<file path="config.mk">
export PLATFORM = ihp-sg13g2
export DESIGN_NAME = cam_capture
export DESIGN_NICKNAME = d
export VERILOG_FILES = /design/src/rtl/cam_capture.sv
export SDC_FILE = /design/constraint.sdc
export NUM_CORES = 1
export LEC_CHECK = 0
export ABC_AREA = 1
export BUFFER_PORTS_ARGS = -buffer_cell sg13g2_buf_2
export CAP_MARGIN = 0
export CORE_ASPECT_RATIO = 1.4
export CORE_MARGIN = 20
export CORE_UTILIZATION = 50
export DETAILED_ROUTE_END_ITERATION = 10
export GPL_ROUTABILITY_DRIVEN = 0
export PLACE_DENSITY = 0.77
export SLEW_MARGIN = 20
export SYNTH_ARGS = -nofsm -noshare
export SYNTH_HDL_FRONTEND = slang
export SYNTH_SLANG_ARGS = --single-unit
</file>
<file path="constraint.sdc">
create_clock -name clk -period 1.4 [get_ports clk]
set_input_delay 0.14 -clock clk [delete_from_list [all_inputs] [get_ports clk]]
set_output_delay 0.14 -clock clk [all_outputs]
set_load 0.05 [all_outputs]
</file>
<file path="src/rtl/cam_capture.sv">
`default_nettype none
// ============================================================================
// Module   : cam_capture
// Brief    : Oversampled OV7670-style byte stream to RGB444 frame-buffer writes.
//            Define CAM_CAPTURE_TESTPAT_EN to replace pixel data with colour bars.
// Revision : 1.0 - initial release
// ============================================================================
module cam_capture #(
  parameter int H_ACTIVE = 320,
  parameter int V_ACTIVE = 240,
  parameter int ADDR_W   = 17
) (
  input  logic              clk,
  input  logic              rst_n,
  input  logic              cam_pclk,
  input  logic              cam_vsync,
  input  logic              cam_href,
  input  logic [7:0]        cam_data,
  input  logic              enable,
  output logic [ADDR_W-1:0] pix_addr,
  output logic [11:0]       pix_data,
  output logic              pix_we,
  output logic              frame_done,
  output logic [7:0]        frame_count,
  output logic              line_err,
  output logic              overflow
);

  localparam int unsigned             C_PIX_TOTAL = H_ACTIVE * V_ACTIVE;
  localparam int                      C_COL_W     = $clog2(H_ACTIVE + 1);
  localparam logic [C_COL_W-1:0]      C_COL_LAST  = H_ACTIVE[C_COL_W-1:0];
  localparam logic [C_COL_W-1:0]      C_COL_MAX   = '1;

  typedef enum logic [1:0] {
    ST_IDLE       = 2'd0,
    ST_WAIT_FRAME = 2'd1,
    ST_CAPTURE    = 2'd2
  } state_t;

  // Two-flop synchronizers plus one delay stage for edge detection
  logic [1:0] pclk_sync_q, vsync_sync_q, href_sync_q;
  logic [7:0] data_meta_q, data_sync_q;
  logic       pclk_dly_q, vsync_dly_q, href_dly_q;

  always_ff @(posedge clk or negedge rst_n) begin
    if (!rst_n) begin
      pclk_sync_q  <= 2'b00;
      vsync_sync_q <= 2'b00;
      href_sync_q  <= 2'b00;
      data_meta_q  <= 8'h00;
      data_sync_q  <= 8'h00;
      pclk_dly_q   <= 1'b0;
      vsync_dly_q  <= 1'b0;
      href_dly_q   <= 1'b0;
    end else begin
      pclk_sync_q  <= {pclk_sync_q[0], cam_pclk};
      vsync_sync_q <= {vsync_sync_q[0], cam_vsync};
      href_sync_q  <= {href_sync_q[0], cam_href};
      data_meta_q  <= cam_data;
      data_sync_q  <= data_meta_q;
      pclk_dly_q   <= pclk_sync_q[1];
      vsync_dly_q  <= vsync_sync_q[1];
      href_dly_q   <= href_sync_q[1];
    end
  end

  // Registered stream events; the FSM acts on these one cycle later
  logic       byte_ev_d, byte_ev_q;
  logic [7:0] byte_d, byte_q;
  logic       href_fall_d, href_fall_q;
  logic       vsync_rise_d, vsync_rise_q;
  logic       vsync_fall_d, vsync_fall_q;

  always_comb begin
    byte_ev_d    = pclk_sync_q[1] & ~pclk_dly_q & href_sync_q[1];
    byte_d       = data_sync_q;
    href_fall_d  = ~href_sync_q[1] & href_dly_q;
    vsync_rise_d = vsync_sync_q[1] & ~vsync_dly_q;
    vsync_fall_d = ~vsync_sync_q[1] & vsync_dly_q;
  end

  always_ff @(posedge clk or negedge rst_n) begin
    if (!rst_n) begin
      byte_ev_q    <= 1'b0;
      byte_q       <= 8'h00;
      href_fall_q  <= 1'b0;
      vsync_rise_q <= 1'b0;
      vsync_fall_q <= 1'b0;
    end else begin
      byte_ev_q    <= byte_ev_d;
      byte_q       <= byte_d;
      href_fall_q  <= href_fall_d;
      vsync_rise_q <= vsync_rise_d;
      vsync_fall_q <= vsync_fall_d;
    end
  end

  state_t              state_d, state_q;
  logic                phase_d, phase_q;
  logic [6:0]          hi_d, hi_q;
  logic [C_COL_W-1:0]  col_d, col_q;
  logic [ADDR_W-1:0]   pix_addr_d, pix_addr_q;
  logic [11:0]         pix_data_d, pix_data_q;
  logic                pix_we_d, pix_we_q;
  logic                frame_done_d, frame_done_q;
  logic [7:0]          frame_count_d, frame_count_q;
  logic                line_err_d, line_err_q;
  logic                overflow_d, overflow_q;
  logic [11:0]         w_pix_rgb;

`ifdef CAM_CAPTURE_TESTPAT_EN
  localparam logic [C_COL_W+2:0] C_BAR_DIV = H_ACTIVE[C_COL_W+2:0];

  logic [C_COL_W+2:0] w_bar_quot;
  logic               w_unused_cam;

  assign w_bar_quot   = {col_q, 3'b000} / C_BAR_DIV;
  assign w_pix_rgb    = {{4{w_bar_quot[2]}}, {4{w_bar_quot[1]}}, {4{w_bar_quot[0]}}};
  assign w_unused_cam = ^{hi_q, w_bar_quot[C_COL_W+2:3]};
`else
  // hi_q keeps {R[4:1], G[5:3]}; 5/6/5 is truncated to 4/4/4
  assign w_pix_rgb = {hi_q[6:3], hi_q[2:0], byte_q[7], byte_q[4:1]};
`endif

  always_comb begin
    state_d       = state_q;
    phase_d       = phase_q;
    hi_d          = hi_q;
    col_d         = col_q;
    pix_addr_d    = pix_addr_q;
    pix_data_d    = pix_data_q;
    pix_we_d      = 1'b0;
    frame_done_d  = 1'b0;
    frame_count_d = frame_count_q;
    line_err_d    = line_err_q;
    overflow_d    = overflow_q;

    if (pix_we_q) begin
      pix_addr_d = pix_addr_q + ADDR_W'(1);
    end

    case (state_q)
      ST_IDLE: begin
        if (enable) begin
          state_d = ST_WAIT_FRAME;
        end
      end

      ST_WAIT_FRAME: begin
        if (vsync_fall_q) begin
          state_d    = ST_CAPTURE;
          pix_addr_d = '0;
          phase_d    = 1'b0;
          col_d      = '0;
          line_err_d = 1'b0;
          overflow_d = 1'b0;
        end
      end

      ST_CAPTURE: begin
        // A byte landing on the frame-end cycle is dropped so frame_done never meets pix_we
        if (byte_ev_q && !vsync_rise_q) begin
          phase_d = ~phase_q;
          if (!phase_q) begin
            hi_d = {byte_q[7:4], byte_q[2:0]};
          end else begin
            if (col_q != C_COL_MAX) begin
              col_d = col_q + C_COL_W'(1);
            end
            if (32'(pix_addr_q) >= C_PIX_TOTAL) begin
              overflow_d = 1'b1;
            end else begin
              pix_we_d   = 1'b1;
              pix_data_d = w_pix_rgb;
            end
          end
        end

        if (href_fall_q) begin
          if (phase_q || (col_q != C_COL_LAST)) begin
            line_err_d = 1'b1;
          end
          phase_d = 1'b0;
          col_d   = '0;
        end

        if (vsync_rise_q) begin
          frame_done_d  = 1'b1;
          frame_count_d = frame_count_q + 8'd1;
          state_d       = enable ? ST_WAIT_FRAME : ST_IDLE;
        end
      end

      default: begin
        state_d = ST_IDLE;
      end
    endcase
  end

  always_ff @(posedge clk or negedge rst_n) begin
    if (!rst_n) begin
      state_q       <= ST_IDLE;
      phase_q       <= 1'b0;
      hi_q          <= 7'h00;
      col_q         <= '0;
      pix_addr_q    <= '0;
      pix_data_q    <= 12'h000;
      pix_we_q      <= 1'b0;
      frame_done_q  <= 1'b0;
      frame_count_q <= 8'h00;
      line_err_q    <= 1'b0;
      overflow_q    <= 1'b0;
    end else begin
      state_q       <= state_d;
      phase_q       <= phase_d;
      hi_q          <= hi_d;
      col_q         <= col_d;
      pix_addr_q    <= pix_addr_d;
      pix_data_q    <= pix_data_d;
      pix_we_q      <= pix_we_d;
      frame_done_q  <= frame_done_d;
      frame_count_q <= frame_count_d;
      line_err_q    <= line_err_d;
      overflow_q    <= overflow_d;
    end
  end

  assign pix_addr    = pix_addr_q;
  assign pix_data    = pix_data_q;
  assign pix_we      = pix_we_q;
  assign frame_done  = frame_done_q;
  assign frame_count = frame_count_q;
  assign line_err    = line_err_q;
  assign overflow    = overflow_q;

endmodule
`default_nettype wire

</file>
=== Word-level counts from Yosys, hierarchy flattened ===
Cells that the tools add are included.

* Register bits: 97
* Input port bits: 14
* Logic and storage cells: 98

* Reduce and logical (&&, ||, !) cells: 13
* Equality and inequality tests: 15
* $lt $le $gt $ge: 1
* Bitwise logic cells: 11
* Add/subtract/negate cells: 3
* Muxes and demuxes: 31

{| class="wikitable"
|+ Operators with widths
! operator !! number
|-
| $mux W17 || 3
|-
| $mux W9 || 5
|-
| $ne A9 B9 Y1 const B || 2
|-
| $pmux W9 S2 || 1
|-
| $add A17 B1 Y17 const B || 1
|-
| $ge A17 B17 Y1 const B || 1
|-
| $ne A2 B2 Y1 const B || 8
|-
| $mux W1 || 15
|-
| $reduce_and A5 Y1 || 2
|-
| $add A9 B1 Y9 const B || 1
|-
| $ne A3 B3 Y1 const B || 3
|-
| $reduce_and A3 Y1 || 3
|-
| $add A8 B1 Y8 const B || 1
|-
| $reduce_and A4 Y1 || 2
|-
| $mux W2 || 3
|-
| $not A1 Y1 || 6
|-
| $pmux W1 S2 || 3
|-
| $pmux W2 S3 || 1
|-
| $and A1 B1 Y1 || 5
|-
| $eq A2 B1 Y1 const B || 1
|-
| $eq A2 B2 Y1 const B || 1
|-
| $logic_not A2 Y1 || 1
|-
| $reduce_and A2 Y1 || 1
|-
| $reduce_bool A2 Y1 || 1
|-
| 3 further kinds || 3
|}

=== Logic depth before layout (Yosys ltp) ===
Gate-level depths: netlist of the first run.

* Word-level depth: 6
* Mapped depth: 13
* Depth with buffers taken out: 13

=== Worst setup path after synthesis of the first run ===
OpenSTA, ideal clock, no wires.

* Kind: reg2reg
* From: register pix_we_q, in the netlist pix_we
* To: register pix_addr_q[16], in the netlist pix_addr[16]
* Data arrival time: 1.452 ns
* Slack: -0.171 ns
* Library setup time: 0.119 ns
* Stages on the path, launching flop included: 10
* Clock period less this slack: 1.571 ns
* Path through: dfrbpq_1 > nand2_2 > nor3_2 > nand4_1 > nor3_2 > nand4_1 > nor3_2 > nand3_1 > nand2b_2 > nor2b_2

* Word-level cells in the longest chain between the ends: 3

{| class="wikitable"
|+ Ends and longest elaborated chain
! what !! line !! text
|-
| start, declared || 104 || <nowiki>logic pix_we_d, pix_we_q;</nowiki>
|-
| start signal, assigned || 220 || <nowiki>pix_we_q <= pix_we_d;</nowiki>
|-
| $mux W17 * || 138 || <nowiki>if (pix_we_q) begin</nowiki>
|-
| $mux W17 || 150 || <nowiki>if (vsync_fall_q) begin</nowiki>
|-
| $mux W17 * || 142 || <nowiki>case (state_q)</nowiki>
|-
| named net pix_addr_d[16] || 102 || <nowiki>logic [ADDR_W-1:0] pix_addr_d, pix_addr_q;</nowiki>
|-
| end signal, assigned || 218 || <nowiki>pix_addr_q <= pix_addr_d;</nowiki>
|-
| end, declared || 102 ||
|}

Mark *: on every way through the listed nets, which the timed path passes. The rest lies on a longest branch.
A chain may end at the register's enable or synchronous reset.

=== Worst setup path in the final report of the first run ===
Same ends and word-level chain as after synthesis.

==> results of run 1 <==
==> cell families (layout without fill, tap and decap cells) <==
family | Yosys count | count (layout) | synth area share
AND/OR/NAND/NOR | 111 | 111 | 0.1450
flip-flops | 97 | 97 | 0.7219
buffers and inverters | 47 | 181 | 0.04079
AO/OA/AOI/OAI | 35 | 35 | 0.04879
multiplexers | 11 | 11 | 0.03032
XOR/XNOR | 6 | 6 | 0.01323
==> metal layers <==
| layer | GRT usage | vias up | share of wire |
|---|---|---|---|
| Metal4 | 0 | 0 | 0.029 |
| Metal2 | 0.1569 | 1023 | 0.57 |
| Metal5 | 0 | - | 0 |
| Metal1 | - | 1331 | - |
| Metal3 | 0.07719 | 62 | 0.40 |
==> what timing repair did <==
action	in CTS	in global routing
setup buffers	0	7
pin swaps	0	6
cloned	0	0
hold buffers	11	0
hold endpoints to repair	11	0
setup endpoints to repair	7	17
gates resized for setup	3	14
==> layout by cell type (no fill, tap or decap), types with 6 or more instances in the layout <==
master	instances
inv_1	54
buf_1	38
nor3_1	16
nor2_1	27
buf_2	58
buf_8	16
a21oi_1	15
dfrbpq_2	6
nor2b_1	7
nand2_1	25
dlygate4sd3_1	11
mux2_1	11
dfrbpq_1	91
nand4_1	8
o21ai_1	19
==> registers in the layout, indices dropped and copies added (netlist names), 2 cells and up <==
name	cells
state_q	2
href_sync_q	2
pix_addr	17
byte_q	8
pix_data	12
hi_q	7
col_q	9
byte_d	8
pclk_sync_q	2
data_meta_q	8
frame_count	8
vsync_sync_q	2
==> final cells by class <==
| type | count | area (um^2) | area share |
|---|---|---|---|
| clock inverters | 15 | 81.65 | 0.01011 |
| inverters | 42 | 237.7 | 0.02943 |
| flip-flops and latches | 97 | 4763 | 0.5898 |
| clock buffers | 17 | 391.9 | 0.04853 |
| repair buffers | 107 | 981.6 | 0.1215 |
| multi-input cells | 163 | 1620 | 0.2006 |
==> per-stage QoR <==
step | hold WS, ns | cell area [um^2] | setup TNS (ns) | setup slack, ns | total power, uW
after global placement | 0.1837 | 7305 | 0 | 0.04521 | 4807
after global routing | 0.02914 | 8076 | -0.4258 | -0.08685 | 6590
after floorplan | 0.1722 | 6592 | -0.1685 | -0.1008 | 4598
after CTS | 0.02511 | 7969 | 0 | 0.007769 | 6401
after detailed placement | 0.1842 | 7305 | -0.4948 | -0.08899 | 4829
final | 0.04102 | 8076 | 0 | 0.06046 | 6369
==> where the power goes <==
group / switching [uW] / internal, uW / total, uW
logic: 428 / 214 / 642
registers: 94.8 / 4090 / 4180
clock network: 650 / 893 / 1540
==> worst reg2reg max path, stage by stage (launching register included) <==
cell and delay [ns]:
dfrbpq_2 0.20, nand2_2 0.07, nor3_2 0.09, nand4_1 0.16, nor3_2 0.12, nand4_1 0.18, nor3_2 0.13, nand3_1 0.13
nand2b_2 0.05, nor2b_2 0.09
==> worst paths after layout <==
kind,start,to
hold / removal,enable,state_q[0]$_DFFE_PN0P_
max in group asynchronous,rst_n,href_dly_q$_DFF_PN0_
setup reg to reg,pix_we$_DFF_PN0_,pix_addr[16]$_DFF_PN0_
min in group asynchronous,rst_n,phase_q$_DFFE_PN0P_
setup / recovery,pix_we$_DFF_PN0_,pix_addr[16]$_DFF_PN0_
hold reg to reg,byte_d[6]$_DFF_PN0_,byte_q[6]$_DFF_PN0_
==> flow_summary.yaml, run 1 <==
sta:
  max_slew_margin: 0.9000
  min_period_ns: 1.340
  timing.final.setup_violations: 0
  skew_ns: 0.003576
  rsz0062_at_grt: "true"
  period_share: 0.9568
  tightest_slew_ns: 0.2508
  drv_fanout: 1
  hold_viol: 0
  fmax_ghz: 0.7465
  drv_slew: 0
place:
  dp.cells: 391
  io_buffers: 54
  dp_hpwl_um: 6986
power_and_ir_drop:
  vdd_drop_max_uv: 4057
  p_leak_uw: 0.3468
  powerDensity_nw_per_um2: 788.7
synthesis:
  yosysMostFrequentCell: "dfrbpq_1"
  synthTopCellsByArea: "dfrbpq_1, nor2_1, inv_1"
  synthFlopType: "dfrbpq_1"
  synth_area_leader_cell: "dfrbpq_1"
  syn_inst: 307
  syn-num-nets: 321
  synth_warnings: 1
  avgSynthCellArea_um2: 21.44
  yosys-top-cells-count: "dfrbpq_1, inv_1, nor2_1"
  synth-seq-area-share: 0.7219
  synthesis.area_um2: 6583
  synthDistinctLibCells: 25
  ys_ff_latch: 97
  synth.top_cell.area_share: 0.7219
routing:
  wl_metal3_um: 3805
  drt_iter0_markers: 92
  wirelength_metal2_um: 5383
  routed_via_density: 5.478
  dr.pass1.iters: 4
  wirelength_um: 9465
  metal4WireLength_um: 276
  ant_nets: 0
  drc: 0
  avgRoutedWirePerCell_um: 21.46
  vias: 2416
clocking:
  cts_tree: "done"
  numCtsBuffers: 17
  clk_latency_ns: 0.33
  cts.clk_slew.worst_paths_ns: 0.04
  cts_sinks: 97
  clock_path_buffers: 2
  cts-root-buf: "buf_4"
  htreeDepth: 4
setup_path:
  cp.depth: 9
  crit_top_cell: "nor3_2"
  ff2ff_setup_slack_ns: 0.06
  path_buf_inv: 0
  crit_arrival_ns: 1.55
  crit_path_end_kind: "register"
  crit_type: "reg -> reg"
  cp_slowest_cell: "dfrbpq_2"
  crit_path_max_fanout: 3
  critPathRequiredTime_ns: 1.61
  crit_chain: "nand2_2 -> nor3_2 -> nand4_1 -> nor3_2 -> nand4_1 -> nor3_2 -> nand3_1 -> nand2b_2 -> nor2b_2"
  startpoint_type: "register"
  max_stage_delay_ns: 0.20
  cp_top_family: "simple AND/OR/NAND/NOR gates"
  ff2ff_path_depth: 9
global_route:
  overflow: 0
  antenna_found_initial: 0
  grt_pass1_wl_um: 15210
  grt_pass1_vias: 2463
  grt_max_degree: 17
  gr-usage-all-layers: 0.05579
die:
  core_um2: 12760
  taps: 0
  io_pins: 55
  initial_core_util: 0.5157
  die_y_um: 175.8
  dieWidth_um: 137.0
  die_area_um2: 24070
  rows: 35
outcome:
  outcome: "finished, violations left"
  violations: "fanout limit"
final_layout:
  fill_cells: 600
  instances_no_fill: 441
  final_layout_size_suffix_gt1_frac: 0.2358
  nets: 442
  diodes: 0
  area_growth_pct: 22.68
  finish.utilization: 0.6327
hold_path:
  min_path_type: "in -> reg"
  min_path_cells: 3
job:
  drv_cap: 0
(Power assumes the default switching activity.)
==> run 2: changes to the inputs <==
BUFFER_PORTS_ARGS = default   (was -buffer_cell sg13g2_buf_2)
CORE_UTILIZATION = 54   (was 50)
DONT_BUFFER_PORTS = 1   (was default)
==> run 2 against run 1 <==
The run ends with fanout limit, setup timing unresolved. Hold slack better by 0.013 ns. Setup slack got worse by 0.066 ns. Count of clock-buffer cells in the layout unchanged. Flip-flop and latch count unchanged. Maximum frequency decreased by 4.7%.
==> flow_summary.yaml, run 2 (synthesis results as in run 1) <==
clocking:
  numCtsBuffers: 17
  clock_path_buffers: 2
  clk_latency_ns: 0.33
  cts_tree: "done"
  cts.clk_slew.worst_paths_ns: 0.04
  cts-root-buf: "buf_4"
  htreeDepth: 4
  cts_sinks: 97
final_layout:
  area_growth_pct: 17.48
  fill_cells: 519
  nets: 400
  diodes: 0
  layout_commonest_cell: "dfrbpq_1"
  final_layout_size_suffix_gt1_frac: 0.1228
  multi_input_area_um2: 1617
  final_cell_mix: "dfrbpq_1, inv_1, buf_1"
  instances_no_fill: 399
  largest_reg_flops: 17
  regArea_um2: 4761
setup_path:
  path_buf_inv: 1
  cp_slowest_cell: "dfrbpq_2"
  cp_top_family: "simple AND/OR/NAND/NOR gates"
  r2r-start: "pix_we$_DFF_PN0_"
  ff2ff_setup_slack_ns: -0.005
  crit_chain: "nand2_2 -> nor3_2 -> nand4_1 -> nor3_2 -> nand4_1 -> buf_2 -> nor3_2 -> nand3_1 -> nand2b_2 -> nor2b_2"
  crit_top_cell: "nor3_2"
  crit_arrival_ns: 1.62
  crit_path_max_fanout: 3
  critPathLaunch: "pix_we$_DFF_PN0_"
  critPathRequiredTime_ns: 1.61
  crit_type: "reg -> reg"
  max_stage_delay_ns: 0.19
  startpoint_type: "register"
  crit_path_end_kind: "register"
hold_path:
  min_path_type: "in -> async"
global_route:
  gr-usage-all-layers: 0.05848
  grt_max_degree: 98
  antenna_found_initial: 0
  overflow: 0
  grt_pass1_vias: 2314
  grt_pass1_wl_um: 14660
die:
  die_y_um: 170.6
  io_pins: 55
  core_um2: 11620
  dieWidth_um: 133.3
  die_area_um2: 22750
  taps: 0
  rows: 33
  initial_core_util: 0.5667
power_and_ir_drop:
  p_leak_uw: 0.2948
  powerDensity_nw_per_um2: 817.1
  power.total_uw: 6318
  vdd_drop_max_uv: 7258
place:
  dp_hpwl_um: 6385
  dp.cells: 345
  io_buffers: 0
outcome:
  outcome: "finished, violations left"
  violations: "fanout limit, setup timing"
sta:
  hold_viol: 0
  post-route-worst-setup-slack_ns: -0.005134
  timing.final.setup_violations: 1
  min_period_ns: 1.405
  drv_slew: 0
  tightest_slew_ns: 0.8320
  rsz0062_at_grt: "true"
  drv_fanout: 3
  fmax_ghz: 0.7117
  max_slew_margin: 0.6682
  period_share: 1.004
  skew_ns: 0.006757
routing:
  routed_via_density: 5.815
  drt_iter0_markers: 144
  wirelength_um: 9360
  metal4WireLength_um: 240
  wl_metal3_um: 3722
  avgRoutedWirePerCell_um: 23.46
  wirelength_metal2_um: 5397
  dr.pass1.iters: 4
  drc: 0
  vias: 2320
  ant_nets: 0
job:
  drv_cap: 0
## run 2: cell count changes in the layout (fill, tap and decap cells not counted), moves of 2 or more
cell,delta
nor2_1,-2
nor2_2,+2
buf_2,-56
dlygate4sd3_1,+3
buf_1,+9
## run 2: layout make-up
| class | count | share of cell area |
|---|---|---|
| repair buffers | 65 | 0.08376 |
| multi-input cells | 163 | 0.2091 |
| inverters | 42 | 0.03027 |
| clock buffers | 17 | 0.05068 |
| flip-flops and latches | 97 | 0.6157 |
| clock inverters | 15 | 0.01056 |
## run 2: path summary, 6_finish.rpt
check,endpoint,cells past startpoint
setup / recovery,pix_addr[16]$_DFF_PN0_,10
hold / removal,data_meta_q[1]$_DFF_PN0_,1
setup reg to reg,pix_addr[16]$_DFF_PN0_,10
hold reg to reg,byte_d[0]$_DFF_PN0_,0
max in group asynchronous,pix_addr[3]$_DFF_PN0_,1
min in group clk,byte_d[0]$_DFF_PN0_,0
## run 2: where the power goes
part | internal, uW | switching [uW]
sequential | 4090 | 212
clock | 894 | 666
combinational | 160 | 297
## run 2: through the flow
stage	hold WS (ns)	area [um^2]	worst slack [ns]	util	TNS [ns]
after floorplan	0.1722	6592	-0.1008	-	-0.1685
final	0.05447	7733	-0.005134	0.6657	-0.005134
after global routing	0.02107	7733	-0.09959	0.6657	-0.4376
after CTS	-0.08313	7570	0.02050	0.6517	0
after global placement	0.1724	6875	0.09008	0.5918	0
after detailed placement	0.1724	6875	-0.03486	0.5918	-0.1388
## run 2: repair_timing
item / CTS / global route
hold buffers: 12 / 3
hold endpoints to repair: 109 / 68
gates resized for setup: 3 / 13
pin swaps: 1 / 4
setup endpoints to repair: 9 / 21
setup buffers: 2 / 5
## run 2: routing by layer
metal	part of all wire	track usage	up-vias
Metal5	0	0	-
Metal1	-	-	1246
Metal3	0.40	0.08307	53
Metal2	0.58	0.1612	1021
Metal4	0.026	0	0
==> run 3: changes to the inputs <==
CORE_UTILIZATION = 55   (was 54)
GPL_ROUTABILITY_DRIVEN = default   (was 0)
HOLD_SLACK_MARGIN = 0.1   (was default)
PLACE_DENSITY = 0.75   (was 0.77)
clock period = 1.8 ns   (was 1.4 ns; I/O delays follow)
==> run 3 against run 2 <==
The run ends with fanout limit unresolved. Core utilization is 2.3 points lower. Non-clock buffer count is 35 lower. Cell area is 4.4% lower. Die area is 1.3% lower. Combinational power is 40% lower. Sequential power is 21% lower. Clock skew is 0.0020 ns lower. Critical path type unchanged. Highest routed layer unchanged.
==> flow_summary.yaml, run 3 (synthesis results as in run 1) <==
outcome:
  outcome: "finished, violations left"
  violations: "fanout limit"
clocking:
  htreeDepth: 4
  cts_resized: 0
  cts_tree: "done"
  numCtsBuffers: 17
  cts_sinks: 97
  clock_path_buffers: 2
  clk_latency_ns: 0.34
  cts-root-buf: "buf_4"
  cts.clk_slew.worst_paths_ns: 0.04
setup_path:
  ff2ff_path_depth: 10
  critPathRequiredTime_ns: 2.02
  ff2ff_setup_slack_ns: 0.20
  startpoint_type: "register"
  crit_path_end_kind: "register"
  reg2reg_to: "pix_addr[16]$_DFF_PN0_"
  crit_path_max_fanout: 4
  crit_type: "reg -> reg"
  r2r-start: "pix_we$_DFF_PN0_"
  critPathLaunch: "pix_we$_DFF_PN0_"
  crit_arrival_ns: 1.82
sta:
  period_share: 0.8885
  hold_viol: 0
  skew_ns: 0.004745
  tightest_slew_ns: 0.3046
  timing.final.setup_violations: 0
  drv_slew: 0
  fmax_ghz: 0.6253
  drv_fanout: 2
  min_period_ns: 1.599
  tns_ns: 0
  max_slew_margin: 0.8785
  rsz0062_at_grt: "false"
die:
  taps: 0
  dieWidth_um: 132.5
  die_y_um: 169.4
  core_um2: 11500
  io_pins: 55
  initial_core_util: 0.5726
  die_area_um2: 22440
  rows: 33
hold_path:
  min_path_cells: 0
  min_path_type: "reg -> reg"
  min_to: "byte_q[6]$_DFF_PN0_"
  hold_start: "byte_d[6]$_DFF_PN0_"
routing:
  vias: 2114
  wirelength_um: 8507
  drc: 0
  avgRoutedWirePerCell_um: 23.37
  ant_nets: 0
  dr.pass1.iters: 4
  drt_iter0_markers: 92
  routed_via_density: 5.808
place:
  placed_cell_area_um2: 6646
  dp_hpwl_um: 5927
  gp_congestion: 0.5209
  io_buffers: 0
power_and_ir_drop:
  p_leak_uw: 0.3044
  vdd_drop_max_uv: 3320
  powerDensity_nw_per_um2: 659.9
global_route:
  grt_max_degree: 98
  grt_pass1_vias: 2158
  overflow: 0
  antenna_found_initial: 0
  gr-usage-all-layers: 0.05622
  grt_pass1_wl_um: 13770
final_layout:
  area_growth_pct: 12.32
  diodes: 0
  final_cell_mix: "dfrbpq_1, inv_1, nor2_1"
  nets: 365
  stdcell_area_um2: 7394
  finish.utilization: 0.6432
  final_layout_size_suffix_gt1_frac: 0.07418
  largest_reg_flops: 17
  layout_commonest_cell: "dfrbpq_1"
job:
  drv_cap: 0
==> run 3: cell types whose count changed in the layout (fill, tap and decap cells not counted), sizes merged <==
| cell | previous run | this run |
|---|---|---|
| dlygate4sd3 | 14 | 13 |
| buf | 68 | 34 |
==> run 3: layout make-up <==
type                            count  area [um^2]
Clock buffer                       17        391.9
Sequential cell                    97         4752
Clock inverter                     15        81.65
Multi-Input combinational cell    163         1562
Inverter                           42        230.4
Fill cell                         518         4102
Timing Repair Buffer               30        375.6
==> run 3: power by group <==
part           internal (uW)  switching (uW)  total [uW]
clock network            695             518        1210
logic                    106             169         276
registers               3180             212        3390
total                   3980             900        4880
==> run 3: critical path: stages (launching register included) <==
cell,delay [ns]
dfrbpq_1,0.19
nand2_2,0.07
nor3_2,0.13
nand4_1,0.13
buf_2,0.11
nor3_2,0.12
nand4_1,0.25
nor3_2,0.18
nand3_1,0.15
nand2b_2,0.05
nor2b_2,0.09
==> run 3: worst max-delay path by stage <==
stage / slack [ns] / depth (start not counted) / to
floorplan: 0.23 / 9 / pix_addr[16]$_DFF_PN0_
global placement: 0.29 / 11 / col_q[0]$_DFFE_PN0P_
detailed placement: 0.17 / 9 / pix_addr[16]$_DFF_PN0_
CTS: 0.16 / 9 / pix_addr[16]$_DFF_PN0_
global route: 0.03 / 10 / pix_addr[16]$_DFF_PN0_
finish: 0.20 / 10 / pix_addr[16]$_DFF_PN0_
==> run 3: timing repair <==
action | 4_1_cts | 5_1_grt
setup buffers | 0 | 2
setup endpoints to repair | 0 | 1
hold endpoints to repair | 109 | 97
hold buffers | 12 | 2
==> run 3: through the flow <==
stage | std cells | worst slack, ns | hold WS, ns | power (uW)
after global placement | 316 | 0.2892 | 0.1840 | 3637
after global routing | 364 | 0.03098 | 0.1953 | 5050
final | 364 | 0.2006 | 0.1918 | 4879
after CTS | 360 | 0.1582 | -0.03663 | 4888
after detailed placement | 316 | 0.1662 | 0.1842 | 3655
after floorplan | 307 | 0.2289 | 0.1836 | 3575
==> run 3: layer usage <==
metal	vias to the layer above	GRT usage	wire (um)
Metal5	-	0	0
Metal2	917	0.1526	4910
Metal3	21	0.08153	3524
Metal1	1176	-	-
Metal4	0	0	72
